File: src/rtl/bus_timer_if.sv
`default_nettype none
// ============================================================================
// Module      : bus_timer_if
// Description : Bridge-side word bus of the interval timer: address, write
//               strobe, byte enables, write/read data and interrupt request.
// Revision    : 1.0 - initial release
// ============================================================================
interface bus_timer_if;
  logic [1:0]  addr;  // word address: 0=CTRL, 1=PRESET, 2=COUNT, 3=reserved
  logic        we;    // one-cycle write strobe
  logic [3:0]  be;    // byte enables, lane i = wd[8i+7:8i]
  logic [31:0] wd;    // write data
  logic [31:0] rd;    // read data, combinational from addr
  logic        irq;   // interrupt request towards HWInt

  // Bridge side drives the bus and observes data/interrupt
  modport master (
    output addr, we, be, wd,
    input  rd, irq
  );

  // Timer side observes the bus and returns data/interrupt
  modport slave (
    input  addr, we, be, wd,
    output rd, irq
  );
endinterface
`default_nettype wire

File: src/rtl/bus_timer.sv
`default_nettype none
// ============================================================================
// Module      : bus_timer
// Description : Memory-mapped programmable interval timer with one-shot
//               (sticky interrupt) and auto-reload (1-cycle pulse) modes.
// Revision    : 1.0 - initial release
// ============================================================================
module bus_timer #(
  parameter int CNT_WIDTH = 32
) (
  input  wire logic   clk,
  input  wire logic   rst,
  bus_timer_if.slave  bus
);

  typedef enum logic [1:0] {
    ST_IDLE = 2'd0,
    ST_LOAD = 2'd1,
    ST_CNT  = 2'd2,
    ST_INT  = 2'd3
  } state_t;

  localparam logic [CNT_WIDTH-1:0] c_one  = CNT_WIDTH'(1);
  localparam logic [CNT_WIDTH-1:0] c_zero = '0;

  state_t               state_q, state_d;
  logic [3:0]           ctrl_q, ctrl_d;        // {IM, MODE[1:0], EN}
  logic [CNT_WIDTH-1:0] preset_q, preset_d;
  logic [CNT_WIDTH-1:0] count_q, count_d;
  logic                 irq_sticky_q, irq_sticky_d;

  logic                 ctrl_wr;
  logic                 preset_wr;
  logic                 auto_reload;
  logic [31:0]          preset_merge;

  // Register file writes and timer sequencing, computed as next-state values
  always_comb begin
    state_d      = state_q;
    ctrl_d       = ctrl_q;
    preset_d     = preset_q;
    count_d      = count_q;
    irq_sticky_d = irq_sticky_q;

    ctrl_wr     = bus.we && (bus.addr == 2'd0);
    preset_wr   = bus.we && (bus.addr == 2'd1);
    // Only MODE=1 reloads; the two unused encodings fall back to one-shot.
    auto_reload = (ctrl_q[2:1] == 2'b01);

    // Byte-lane merge on the zero-extended value; lanes beyond the counter
    // width fall off when truncated back.
    preset_merge = 32'(preset_q);
    for (int i = 0; i < 4; i++) begin
      if (bus.be[i]) begin
        preset_merge[8*i +: 8] = bus.wd[8*i +: 8];
      end
    end
    if (preset_wr) begin
      preset_d = preset_merge[CNT_WIDTH-1:0];
    end

    // Any CTRL access acknowledges the interrupt, even with no lanes enabled.
    if (ctrl_wr) begin
      irq_sticky_d = 1'b0;
      if (bus.be[0]) begin
        ctrl_d = bus.wd[3:0];
      end
    end

    unique case (state_q)
      ST_IDLE: begin
        if (ctrl_q[0]) begin
          state_d = ST_LOAD;
        end
      end
      ST_LOAD: begin
        count_d = preset_q;
        state_d = ST_CNT;
      end
      ST_CNT: begin
        if (!ctrl_q[0]) begin
          state_d = ST_IDLE;
        end else if (count_q > c_one) begin
          count_d = count_q - c_one;
        end else begin
          count_d = c_zero;
          state_d = ST_INT;
        end
      end
      ST_INT: begin
        if (auto_reload) begin
          state_d = ST_LOAD;
        end else begin
          state_d      = ST_IDLE;
          // Expiry wins over a coincident acknowledge so no event is lost,
          // while a coincident CPU write of CTRL keeps the CPU's EN value.
          irq_sticky_d = 1'b1;
          if (!(ctrl_wr && bus.be[0])) begin
            ctrl_d[0] = 1'b0;
          end
        end
      end
      default: state_d = ST_IDLE;
    endcase
  end

  // State and register update with synchronous reset
  always_ff @(posedge clk) begin
    if (rst) begin
      state_q      <= ST_IDLE;
      ctrl_q       <= 4'h0;
      preset_q     <= c_zero;
      count_q      <= c_zero;
      irq_sticky_q <= 1'b0;
    end else begin
      state_q      <= state_d;
      ctrl_q       <= ctrl_d;
      preset_q     <= preset_d;
      count_q      <= count_d;
      irq_sticky_q <= irq_sticky_d;
    end
  end

  // Read mux, combinational from the word address
  always_comb begin
    bus.rd = 32'h0;
    unique case (bus.addr)
      2'd0:    bus.rd = {28'h0, ctrl_q};
      2'd1:    bus.rd = 32'(preset_q);
      2'd2:    bus.rd = 32'(count_q);
      default: bus.rd = 32'h0;
    endcase
  end

  // Interrupt is a pure function of registers, so it cannot glitch mid-cycle
  assign bus.irq = ctrl_q[3] & (irq_sticky_q | (state_q == ST_INT));

endmodule
`default_nettype wire

File: src/flat_wrapper.sv
// flat-port wrapper written by rule: the top's interface ports become plain ports
module bus_timer_flat 
#(
  parameter int CNT_WIDTH = 32
)
  (clk, rst, bus_addr, bus_we, bus_be, bus_wd, bus_rd, bus_irq);
  bus_timer_if bus_i ();
  input  wire logic clk;
  input  wire logic rst;
  input wire logic [$bits(bus_i.addr)-1:0] bus_addr;
  input wire logic [$bits(bus_i.we)-1:0] bus_we;
  input wire logic [$bits(bus_i.be)-1:0] bus_be;
  input wire logic [$bits(bus_i.wd)-1:0] bus_wd;
  output wire logic [$bits(bus_i.rd)-1:0] bus_rd;
  output wire logic [$bits(bus_i.irq)-1:0] bus_irq;
  assign bus_i.addr = bus_addr;
  assign bus_i.we = bus_we;
  assign bus_i.be = bus_be;
  assign bus_i.wd = bus_wd;
  assign bus_rd = bus_i.rd;
  assign bus_irq = bus_i.irq;
  bus_timer #(.CNT_WIDTH(CNT_WIDTH)) u_core (.clk(clk), .rst(rst), .bus(bus_i));
endmodule
File: config.mk
export PLATFORM = ihp-sg13g2
export DESIGN_NAME = bus_timer_flat
export DESIGN_NICKNAME = d
export VERILOG_FILES = /design/src/rtl/bus_timer_if.sv /design/src/rtl/bus_timer.sv /design/src/flat_wrapper.sv
export SDC_FILE = /design/constraint.sdc
export NUM_CORES = 1
export LEC_CHECK = 0
export BUFFER_PORTS_ARGS = -buffer_cell sg13g2_buf_4
export CORE_MARGIN = 20
export CORE_UTILIZATION = 28
export CTS_BUF_LIST = sg13g2_buf_2 sg13g2_buf_4 sg13g2_buf_8
export DETAILED_ROUTE_END_ITERATION = 16
export PLACE_DENSITY = 0.51
export RECOVER_POWER = 100
export SYNTH_ARGS = -nofsm -noshare
export SYNTH_HDL_FRONTEND = slang
export SYNTH_SLANG_ARGS = --single-unit
File: constraint.sdc
create_clock -name clk -period 1.5 [get_ports clk]
set_clock_uncertainty 0.05 [all_clocks]
set_input_delay 0.15 -clock clk [delete_from_list [all_inputs] [get_ports clk]]
set_output_delay 0.15 -clock clk [all_outputs]
set_load 0.01 [all_outputs]
==> impl_metrics.tcl, run 1 <==
set metrics [dict create \
    outcome "finished, violations left" \
    violations "max-fanout violations" \
    nWellTaps 0 \
    vias 4549 \
    root_buffer "buf_8" \
    cp_max_fo 6 \
    end_kind "flop" \
    gp_congestion 0.5304 \
    htree_levels 4 \
    post-place-ws_ps -12.02 \
    final_cell_mix "96 x buf_1, 87 x nand2_1, 71 x tiehi, 70 x a21oi_1, 70 x dfrbpq_1" \
    hold_viol_final 0 \
    fin_total_pwr_mw 4.287 \
    coreArea_um2 28100 \
    slowest_stage "dfrbpq_1" \
    max_freq_ghz 0.6928 \
    vdd_drop_max_v 0.01400 \
    hold_buffers 0 \
    avgSynthCellArea_um2 14.05 \
    seq_area_um2 3480 \
    crit_path_frequent_cell "nor4_2" \
    dr_wl_metal3_mm 8.961 \
    worstPathCellList "nor4_2 > nand3_1 > nor4_2 > buf_2 > nor2_2 > buf_4 > a221oi_1 > a21oi_1" \
    wl_per_cell_um 25.08 \
    p_per_area_nw_per_um2 411.0 \
    syn2layout_area_growth_pct 30.19 \
    rows 44 \
    synth_top_area_share_pct 43.43 \
    synth_top_cell_by_area "dfrbpq_1" \
    post-route-min-period_ps 1443 \
    multi_input_area_um2 3868 \
    fin_cells 791 \
    drcViolationCount 0 \
    worstHoldPathType "in -> reg" \
    layout-drive-gt1-share_pct 14.03 \
    grt_max_degree 17 \
    fin_crit_sh_pct 96.23 \
    die_area_um2 43740 \
    die_w_um 209.1 \
    ant_nets 0 \
    stdcell_area_um2 10430 \
    maxCapViolations 0 \
    dpl.hpwl_mm 15.67 \
    ys_ff_latch 71 \
    final_common_cell "buf_1" \
    grt_pass1_wl_mm 31.14 \
    antenna_found_initial 0 \
    place_inst 758 \
    start_kind "flop" \
    ys_top_cells_by_area "dfrbpq_1 43%, a21oi_1 8.0%, nand2_1 7.9%" \
    netlist_area_um2 8011 \
    start_util_pct 28.51 \
    clock_latency_ps 230 \
    fin_ws_ps 56.61 \
    rsz0062_at_grt "yes" \
    crit_required_ps 1550 \
    wirelength_mm 19.84 \
    n_antenna_cell 0 \
    metal2_length_mm 10.41 \
    port_buffers 73 \
    leakagePower_nw 1142 \
    yosysUniqueCellTypes 32 \
    ys_seq_area_share_pct 43.43 \
    drt-initial-drc-count 190 \
    synth_ff_type "dfrbpq_1" \
    clockBufferDepth 2 \
    ys_warn_count 1 \
    io_pins 74 \
    grt_pass1_vias 4746 \
    metal4_length_um 467 \
    clock-sinks 71 \
    fillers 1892 \
    maxSlewViolCount 0 \
    numCtsBuffers 17 \
    postPlaceCellArea_um2 9939 \
    grt.overflow.total 0 \
    die_h_um 209.1 \
    nets 825 \
    cts_tree "built" \
    dr.pass1.iters 4 \
    routed.top_layer "Metal4" \
    path_class "reg -> reg" \
    grtUsageTotal_pct 6.151 \
    relSlewSlack_pct 87.62 \
    setup_viol 0 \
    fanout_violations 1 \
    cts.reportedPaths.clkPinSlew_ps 30 \
    worstMarginPinSlew_ps 310.4 \
    max_stage_delay_ps 240 \
    cp.arrival_ps 1500 \
    holdWs_ps 39.28 \
    via_per_inst 5.751 \
    synth_cells 570 \
]
## synthesized netlist by cell type, drive strengths merged, types with 14 or more instances
library cell	n
nor4	16
and2	15
buf	56
a22oi	39
nor3	25
nor2	28
nand2	88
o21ai	45
a21oi	71
and3	14
inv	38
dfrbpq	71
## area by class of cell
| type | instances | area share, % |
|---|---|---|
| Tie cell | 71 | 4.941 |
| Inverter | 38 | 1.983 |
| Timing Repair Buffer | 181 | 18.30 |
| Clock inverter | 9 | 0.4697 |
| Sequential cell | 71 | 33.37 |
| Multi-Input combinational cell | 404 | 37.09 |
| Clock buffer | 17 | 3.845 |
## final timing paths
check,from,endpoint,slack [ps],cells after the start
hold reg to reg,u_core.preset_q[4],u_core.preset_q[4],260,2
setup reg to reg,u_core.count_q[2],u_core.count_q[28],60,8
setup / recovery,u_core.count_q[2],u_core.count_q[28],60,8
hold / removal,bus_wd[13],u_core.preset_q[13],40,3
## what timing repair did
action                     CTS  global route
resized for setup            1            17
setup endpoints to repair    3            28
setup buffers                1             6
pin swaps                    1            22
## report_power, final
part | switching (mW) | internal, mW
Clock | 0.575 | 0.842
Sequential | 0.0130 | 2.59
Combinational | 0.149 | 0.116
## worst max-delay path: cells and delay by family (launching register included)
family,cells,cell delay (ps)
AO/OA/AOI/OAI,2,210
buffers and inverters,2,250
flip-flops,1,240
AND/OR/NAND/NOR,4,560
## layer usage
layer	up-vias	global-route usage [%]
Metal3	83	10.07
Metal2	2070	15.01
Metal1	2396	-
Metal5	-	0
Metal4	0	0.07052
## logic make-up (layout without fill, tap and decap cells)
group | count (synthesis) | in the layout | synth area share (%)
muxes | 2 | 2 | 0.4531
buffers and inverters | 94 | 245 | 8.835
xor gates and xnor gates | 2 | 2 | 0.3625
DFF | 71 | 71 | 43.43
AOI/OAI and AO/OA | 166 | 166 | 20.39
and+or+nand+nor | 234 | 234 | 26.44
other | 1 | 71 | 0.09062
## per-stage QoR
step	setup TNS, ps	utilization [%]
final	0	37.11
after global routing	-939.8	37.11
after CTS	0	37.04
after detailed placement	-12.02	35.37
after global placement	0	35.37
after floorplan	0	-
## state kept, by name, indices dropped and copies added, names as in the netlist
| name | cells |
|---|---|
| u_core.irq_sticky_q | 1 |
| u_core.count_q | 32 |
| u_core.preset_q | 32 |
| u_core.state_q | 2 |
| u_core.ctrl_q | 4 |
No activity file was read; power rests on OpenSTA's default activity.
==> inputs of run 2 (changes only) <==
- GPL_TIMING_DRIVEN: default -> 0
==> run 2 against run 1 <==
The run ends with max-fanout violations, negative setup slack unresolved. Register-to-register slack worse by 99 ps. Count of clock-buffer cells in the layout unchanged. Final area up 5.7%. Sequential cell count unchanged. Power up 1.9%. Combinational power is 29% higher. Clock power about the same. First-iteration DRC count increased by 57%. Core utilization up 2.1 points. Cell count is 3.2% higher. Die area did not move.
==> impl_metrics.tcl, run 2 (synthesis results as in run 1) <==
set metrics [dict create \
    power.switching_mw 0.7698 \
    vdd_drop_max_v 0.006093 \
    fin_ws_ps -42.66 \
    clockBufferDepth 2 \
    clock_latency_ps 230 \
    setup_viol 17 \
    postPlaceCellArea_um2 9796 \
    maxSlewViolCount 0 \
    numCtsBuffers 17 \
    nWellTaps 0 \
    final_cell_mix "95 x buf_1, 85 x nand2_1, 75 x buf_4, 71 x tiehi, 69 x a21oi_1" \
    crit_required_ps 1560 \
    die_area_um2 43740 \
    grt.overflow.total 0 \
    postLayoutCoreUtil_pct 39.22 \
    start_kind "flop" \
    p_int_mw 3.597 \
    die_w_um 209.1 \
    rsz0062_at_grt "yes" \
    p_per_area_nw_per_um2 396.3 \
    syn2layout_area_growth_pct 37.60 \
    nets 850 \
    path_class "reg -> reg" \
    cts.reportedPaths.clkPinSlew_ps 30 \
    vias 4921 \
    swShare_pct 17.62 \
    grt_max_degree 17 \
    layout-drive-gt1-share_pct 20.71 \
    relSlewSlack_pct 88.42 \
    via_per_inst 6.031 \
    cp_max_fo 8 \
    port_buffers 70 \
    fanout_violations 1 \
    io_pins 74 \
    htree_levels 4 \
    stdcell_area_um2 11020 \
    start_util_pct 28.51 \
    largestRegisters "u_core.count_q: 32 flops, u_core.preset_q: 32 flops, u_core.ctrl_q: 4 flops" \
    coreArea_um2 28100 \
    dpl.hpwl_mm 18.34 \
    final_common_cell "buf_1" \
    grt_pass1_vias 4852 \
    wl_per_cell_um 29.23 \
    rows 44 \
    clkPwrFrac_pct 32.5 \
    clock-sinks 71 \
    grt_pass1_wl_mm 35.61 \
    fin_total_pwr_mw 4.368 \
    fin_crit_sh_pct 102.8 \
    outcome "finished, violations left" \
    gp_congestion 0.5251 \
    drcViolationCount 0 \
    combPwrFrac_pct 7.8 \
    violations "max-fanout violations, negative setup slack" \
    grtUsageTotal_pct 7.297 \
    max_freq_ghz 0.6482 \
    worstHoldPathType "in -> reg" \
    post-route-min-period_ps 1543 \
    pwr-share-seq_pct 59.7 \
    antenna_found_initial 0 \
    cp.arrival_ps 1600 \
    drt-initial-drc-count 299 \
    root_buffer "buf_8" \
    n_antenna_cell 0 \
    ant_nets 0 \
    dr.pass1.iters 5 \
    maxCapViolations 0 \
    end_kind "flop" \
    die_h_um 209.1 \
    worstMarginPinSlew_ps 290.3 \
    hold_viol_final 0 \
    cts_tree "built" \
    leakagePower_nw 1118 \
    wirelength_mm 23.85 \
]
==> run 2: through the flow <==
step	instances	hold slack, ps	setup TNS [ps]	setup WS (ps)
CTS	795	21.22	-22.57	-22.57
global route	816	4.566	-3043	-124.7
floorplan	640	205.8	0	68.06
detailed placement	746	257.5	-26340	-607.2
finish	816	35.17	-253.0	-42.66
global placement	710	251.1	-8136	-250.8
==> run 2: cell type report <==
type	count	area, um^2
plain buffers	51	466.3
multi-input cells	404	3908
clock buffers	17	401.0
fillers	1867	17080
clock inverters	9	48.99
inverters	38	206.8
tie cells	71	515.3
flip-flops and latches	71	3511
repair buffers	155	1965
==> run 2: worst paths after layout <==
kind	startpoint	cells past startpoint	end	slack (ps)
setup / recovery	u_core.count_q[20]	11	u_core.count_q[12]	-40
hold / removal	bus_wd[16]	3	u_core.preset_q[16]	40
setup reg to reg	u_core.count_q[20]	11	u_core.count_q[12]	-40
hold reg to reg	u_core.preset_q[27]	2	u_core.preset_q[27]	260
==> run 2: critical path, stage by stage, from the launching register on <==
cell and delay [ps]:
dfrbpq_2 200, or3_1 160, or4_1 230, nor4_2 150
buf_4 140, buf_16 80, buf_16 70, buf_16 70
buf_1 70, nor3_2 30, o21ai_1 100, a21oi_1 70
==> run 2: timing repair <==
item,CTS,global route
hold buffers,0,0
setup endpoints to repair,64,60
pin swaps,28,37
setup buffers,26,24
gates resized for setup,74,33
==> run 2: power groups by stage <==
stage | combinational [mW] | clock, mW | sequential [mW]
finish | 0.342 | 1.42 | 2.61
global route | 0.374 | 1.52 | 2.61
CTS | 0.328 | 1.44 | 2.60
detailed placement | 0.280 | 0 | 2.63
global placement | 0.259 | 0 | 2.63
floorplan | 0.143 | 0 | 2.62
==> run 2: layer usage <==
layer   vias up  GRT usage (%)  wire length (um)
Metal2     2264          18.33             11910
Metal5        -              0                 3
Metal4        2         0.1511              1269
Metal3      200          11.49             10660
Metal1     2455              -                 -
==> inputs of run 3 (changes only) <==
--- a/config.mk
+++ b/config.mk
@@ -12,2 +12,3 @@
 export DETAILED_ROUTE_END_ITERATION = 16
+export GPL_ROUTABILITY_DRIVEN = 0
 export GPL_TIMING_DRIVEN = 0
@@ -18 +19,2 @@
 export SYNTH_SLANG_ARGS = --single-unit
+export TNS_END_PERCENT = 30
==> constraint.sdc (replaced) <==
create_clock -name clk -period 1.5 [get_ports clk]
set_clock_uncertainty 0.05 [all_clocks]
set_input_delay 0.3 -clock clk [delete_from_list [all_inputs] [get_ports clk]]
set_output_delay 0.3 -clock clk [all_outputs]
set_load 0.01 [all_outputs]
==> run 3 against run 2 <==
The run still ends with max-fanout violations, negative setup slack unresolved. Maximum frequency shrank 0.85%. Wire length up 1.0%. Power up 0.61%. Register-to-register slack improved by 20 ps. Count of clock-buffer cells in the layout unchanged. Cell count grew 0.12%. Clock power about the same. Core utilization up 1.1 points. Non-clock buffer count rose by 1. Hold slack improved by 150 ps. Sequential power about the same. Combinational power increased by 12%.
==> impl_metrics.tcl, run 3 (synthesis results as in run 1) <==
set metrics [dict create \
    outcome "finished, violations left" \
    violations "max-fanout violations, negative setup slack" \
    root_buffer "buf_8" \
    postLayoutCoreUtil_pct 40.31 \
    cp_top_family "buffers and inverters" \
    fin_cells 817 \
    fanout_violations 1 \
    cts_tree "built" \
    pwr-share-seq_pct 59.3 \
    rows 44 \
    setup_viol 17 \
    clockBufferDepth 2 \
    numCtsBuffers 17 \
    start_kind "primary input" \
    swShare_pct 17.37 \
    post-place-ws_ps -907.2 \
    cp.arrival_ps 1210 \
    grt.overflow.total 0 \
    fin_crit_sh_pct 103.7 \
    post-route-min-period_ps 1556 \
    dr_wl_metal3_mm 10.64 \
    maxCapViolations 0 \
    p_int_mw 3.630 \
    fin_ws_ps -55.92 \
    slowest_stage "a22oi_1" \
    setup_tns_ps -191.3 \
    via_per_inst 6.097 \
    layout-drive-gt1-share_pct 21.91 \
    grt_max_degree 17 \
    htree_levels 4 \
    rsz0062_at_grt "yes" \
    ant_nets 0 \
    antenna_found_initial 0 \
    worstHoldPathType "in -> reg" \
    relSlewSlack_pct 88.21 \
    largestRegisters "u_core.count_q: 32 flops, u_core.preset_q: 32 flops, u_core.ctrl_q: 4 flops" \
    combPwrFrac_pct 8.7 \
    wirelength_mm 24.09 \
    crit_required_ps 1150 \
    p_per_area_nw_per_um2 388.0 \
    max_stage_delay_ps 130 \
    cts.reportedPaths.clkPinSlew_ps 30 \
    end_kind "primary output" \
    final_cell_mix "85 x buf_1, 84 x nand2_1, 73 x buf_4, 71 x tiehi, 69 x a21oi_1" \
    die_h_um 209.1 \
    grtUsageTotal_pct 7.372 \
    port_buffers 70 \
    hold_viol_final 0 \
    clock-sinks 71 \
    grt_pass1_vias 4879 \
    worstMarginPinSlew_ps 295.6 \
    drcViolationCount 0 \
    start_util_pct 28.51 \
    io_pins 74 \
    coreArea_um2 28100 \
    path_class "in -> out" \
    nWellTaps 0 \
    metal2_length_mm 12.06 \
    wl_per_cell_um 29.48 \
    cp_max_fo 8 \
    maxSlewViolCount 0 \
    hold_buffers 0 \
    grt_pass1_wl_mm 35.90 \
    nets 851 \
    dpl.hpwl_mm 18.34 \
    clkPwrFrac_pct 32.0 \
    die_w_um 209.1 \
    max_freq_ghz 0.6427 \
    fin_total_pwr_mw 4.394 \
    dr.pass1.iters 4 \
    vdd_drop_max_v 0.008512 \
    syn2layout_area_growth_pct 41.40 \
    critPathBufInv 9 \
    fillers 1834 \
    leakagePower_nw 1112 \
    vias 4981 \
    worstPathCellList "buf_1 > nor2b_1 > buf_2 > buf_8 > buf_8 > buf_16 > buf_16 > buf_16 > a22oi_1 > inv_1 > buf_8" \
    clock_latency_ps 230 \
    place_inst 746 \
    n_antenna_cell 0 \
    die_area_um2 43740 \
    final_common_cell "buf_1" \
    power.switching_mw 0.7633 \
    metal4_length_mm 1.317 \
    drt-initial-drc-count 287 \
]
==> run 3: cell types whose count changed in the layout (fill, tap and decap cells not counted), moves of 2 or more <==
cell	previous run	this run
buf_2	21	18
buf_8	27	40
buf_1	95	85
buf_16	5	8
nor3_1	20	22
nor3_2	5	3
buf_4	75	73
==> run 3: metrics by stage <==
step | hold WS, ps | instance area [um^2]
6_report | 189.1 | 11330
2_1_floorplan | 226.0 | 8519
5_1_grt | 159.6 | 11330
3_3_place_gp | 251.1 | 9535
4_1_cts | 171.2 | 11130
3_5_place_dp | 257.5 | 9796
==> run 3: final cells by class <==
cell class	instances	area [um^2]	share of cell area, %
Buffer	52	629.6	5.558
Clock buffer	17	401.0	3.540
Clock inverter	9	48.99	0.4325
Inverter	38	206.8	1.826
Multi-Input combinational cell	404	3901	34.44
Sequential cell	71	3509	30.98
Tie cell	71	515.3	4.549
Timing Repair Buffer	155	2116	18.68
==> run 3: worst register-to-register path: cells and delay by family (launching register included) <==
family	cells	stage delay, ps
compound gates	3	310
buf+inv	3	320
flops	1	200
simple gates	3	520
==> run 3: path summary, 6_finish.rpt <==
| kind | startpoint | end | slack, ps | cells past startpoint |
|---|---|---|---|---|
| setup / recovery | bus_addr[0] | bus_rd[15] | -60 | 11 |
| hold reg to reg | u_core.irq_sticky_q | u_core.irq_sticky_q | 260 | 2 |
| hold / removal | bus_wd[16] | u_core.preset_q[16] | 190 | 3 |
| setup reg to reg | u_core.count_q[20] | u_core.count_q[28] | -20 | 9 |
==> run 3: metal layers <==
layer | track usage (%) | share of wire, % | vias up
Metal1 | - | - | 2456
Metal2 | 18.45 | 50 | 2324
Metal3 | 11.64 | 44 | 192
Metal4 | 0.1813 | 5.5 | 9
Metal5 | 0 | 0.29 | -
==> run 3: power groups by stage <==
stage / sequential, mW / combinational (mW) / clock, mW
floorplan: 2.62 / 0.143 / 0
global route: 2.61 / 0.414 / 1.51
finish: 2.61 / 0.384 / 1.40
CTS: 2.60 / 0.373 / 1.44
global placement: 2.63 / 0.259 / 0
detailed placement: 2.63 / 0.280 / 0
==> run 3: timing repair <==
item                                    in CTS  in global routing
pin swaps                                   26                 33
gates resized for setup                    106                 35
endpoints found under the setup margin      66                 59
setup buffers                               29                 20
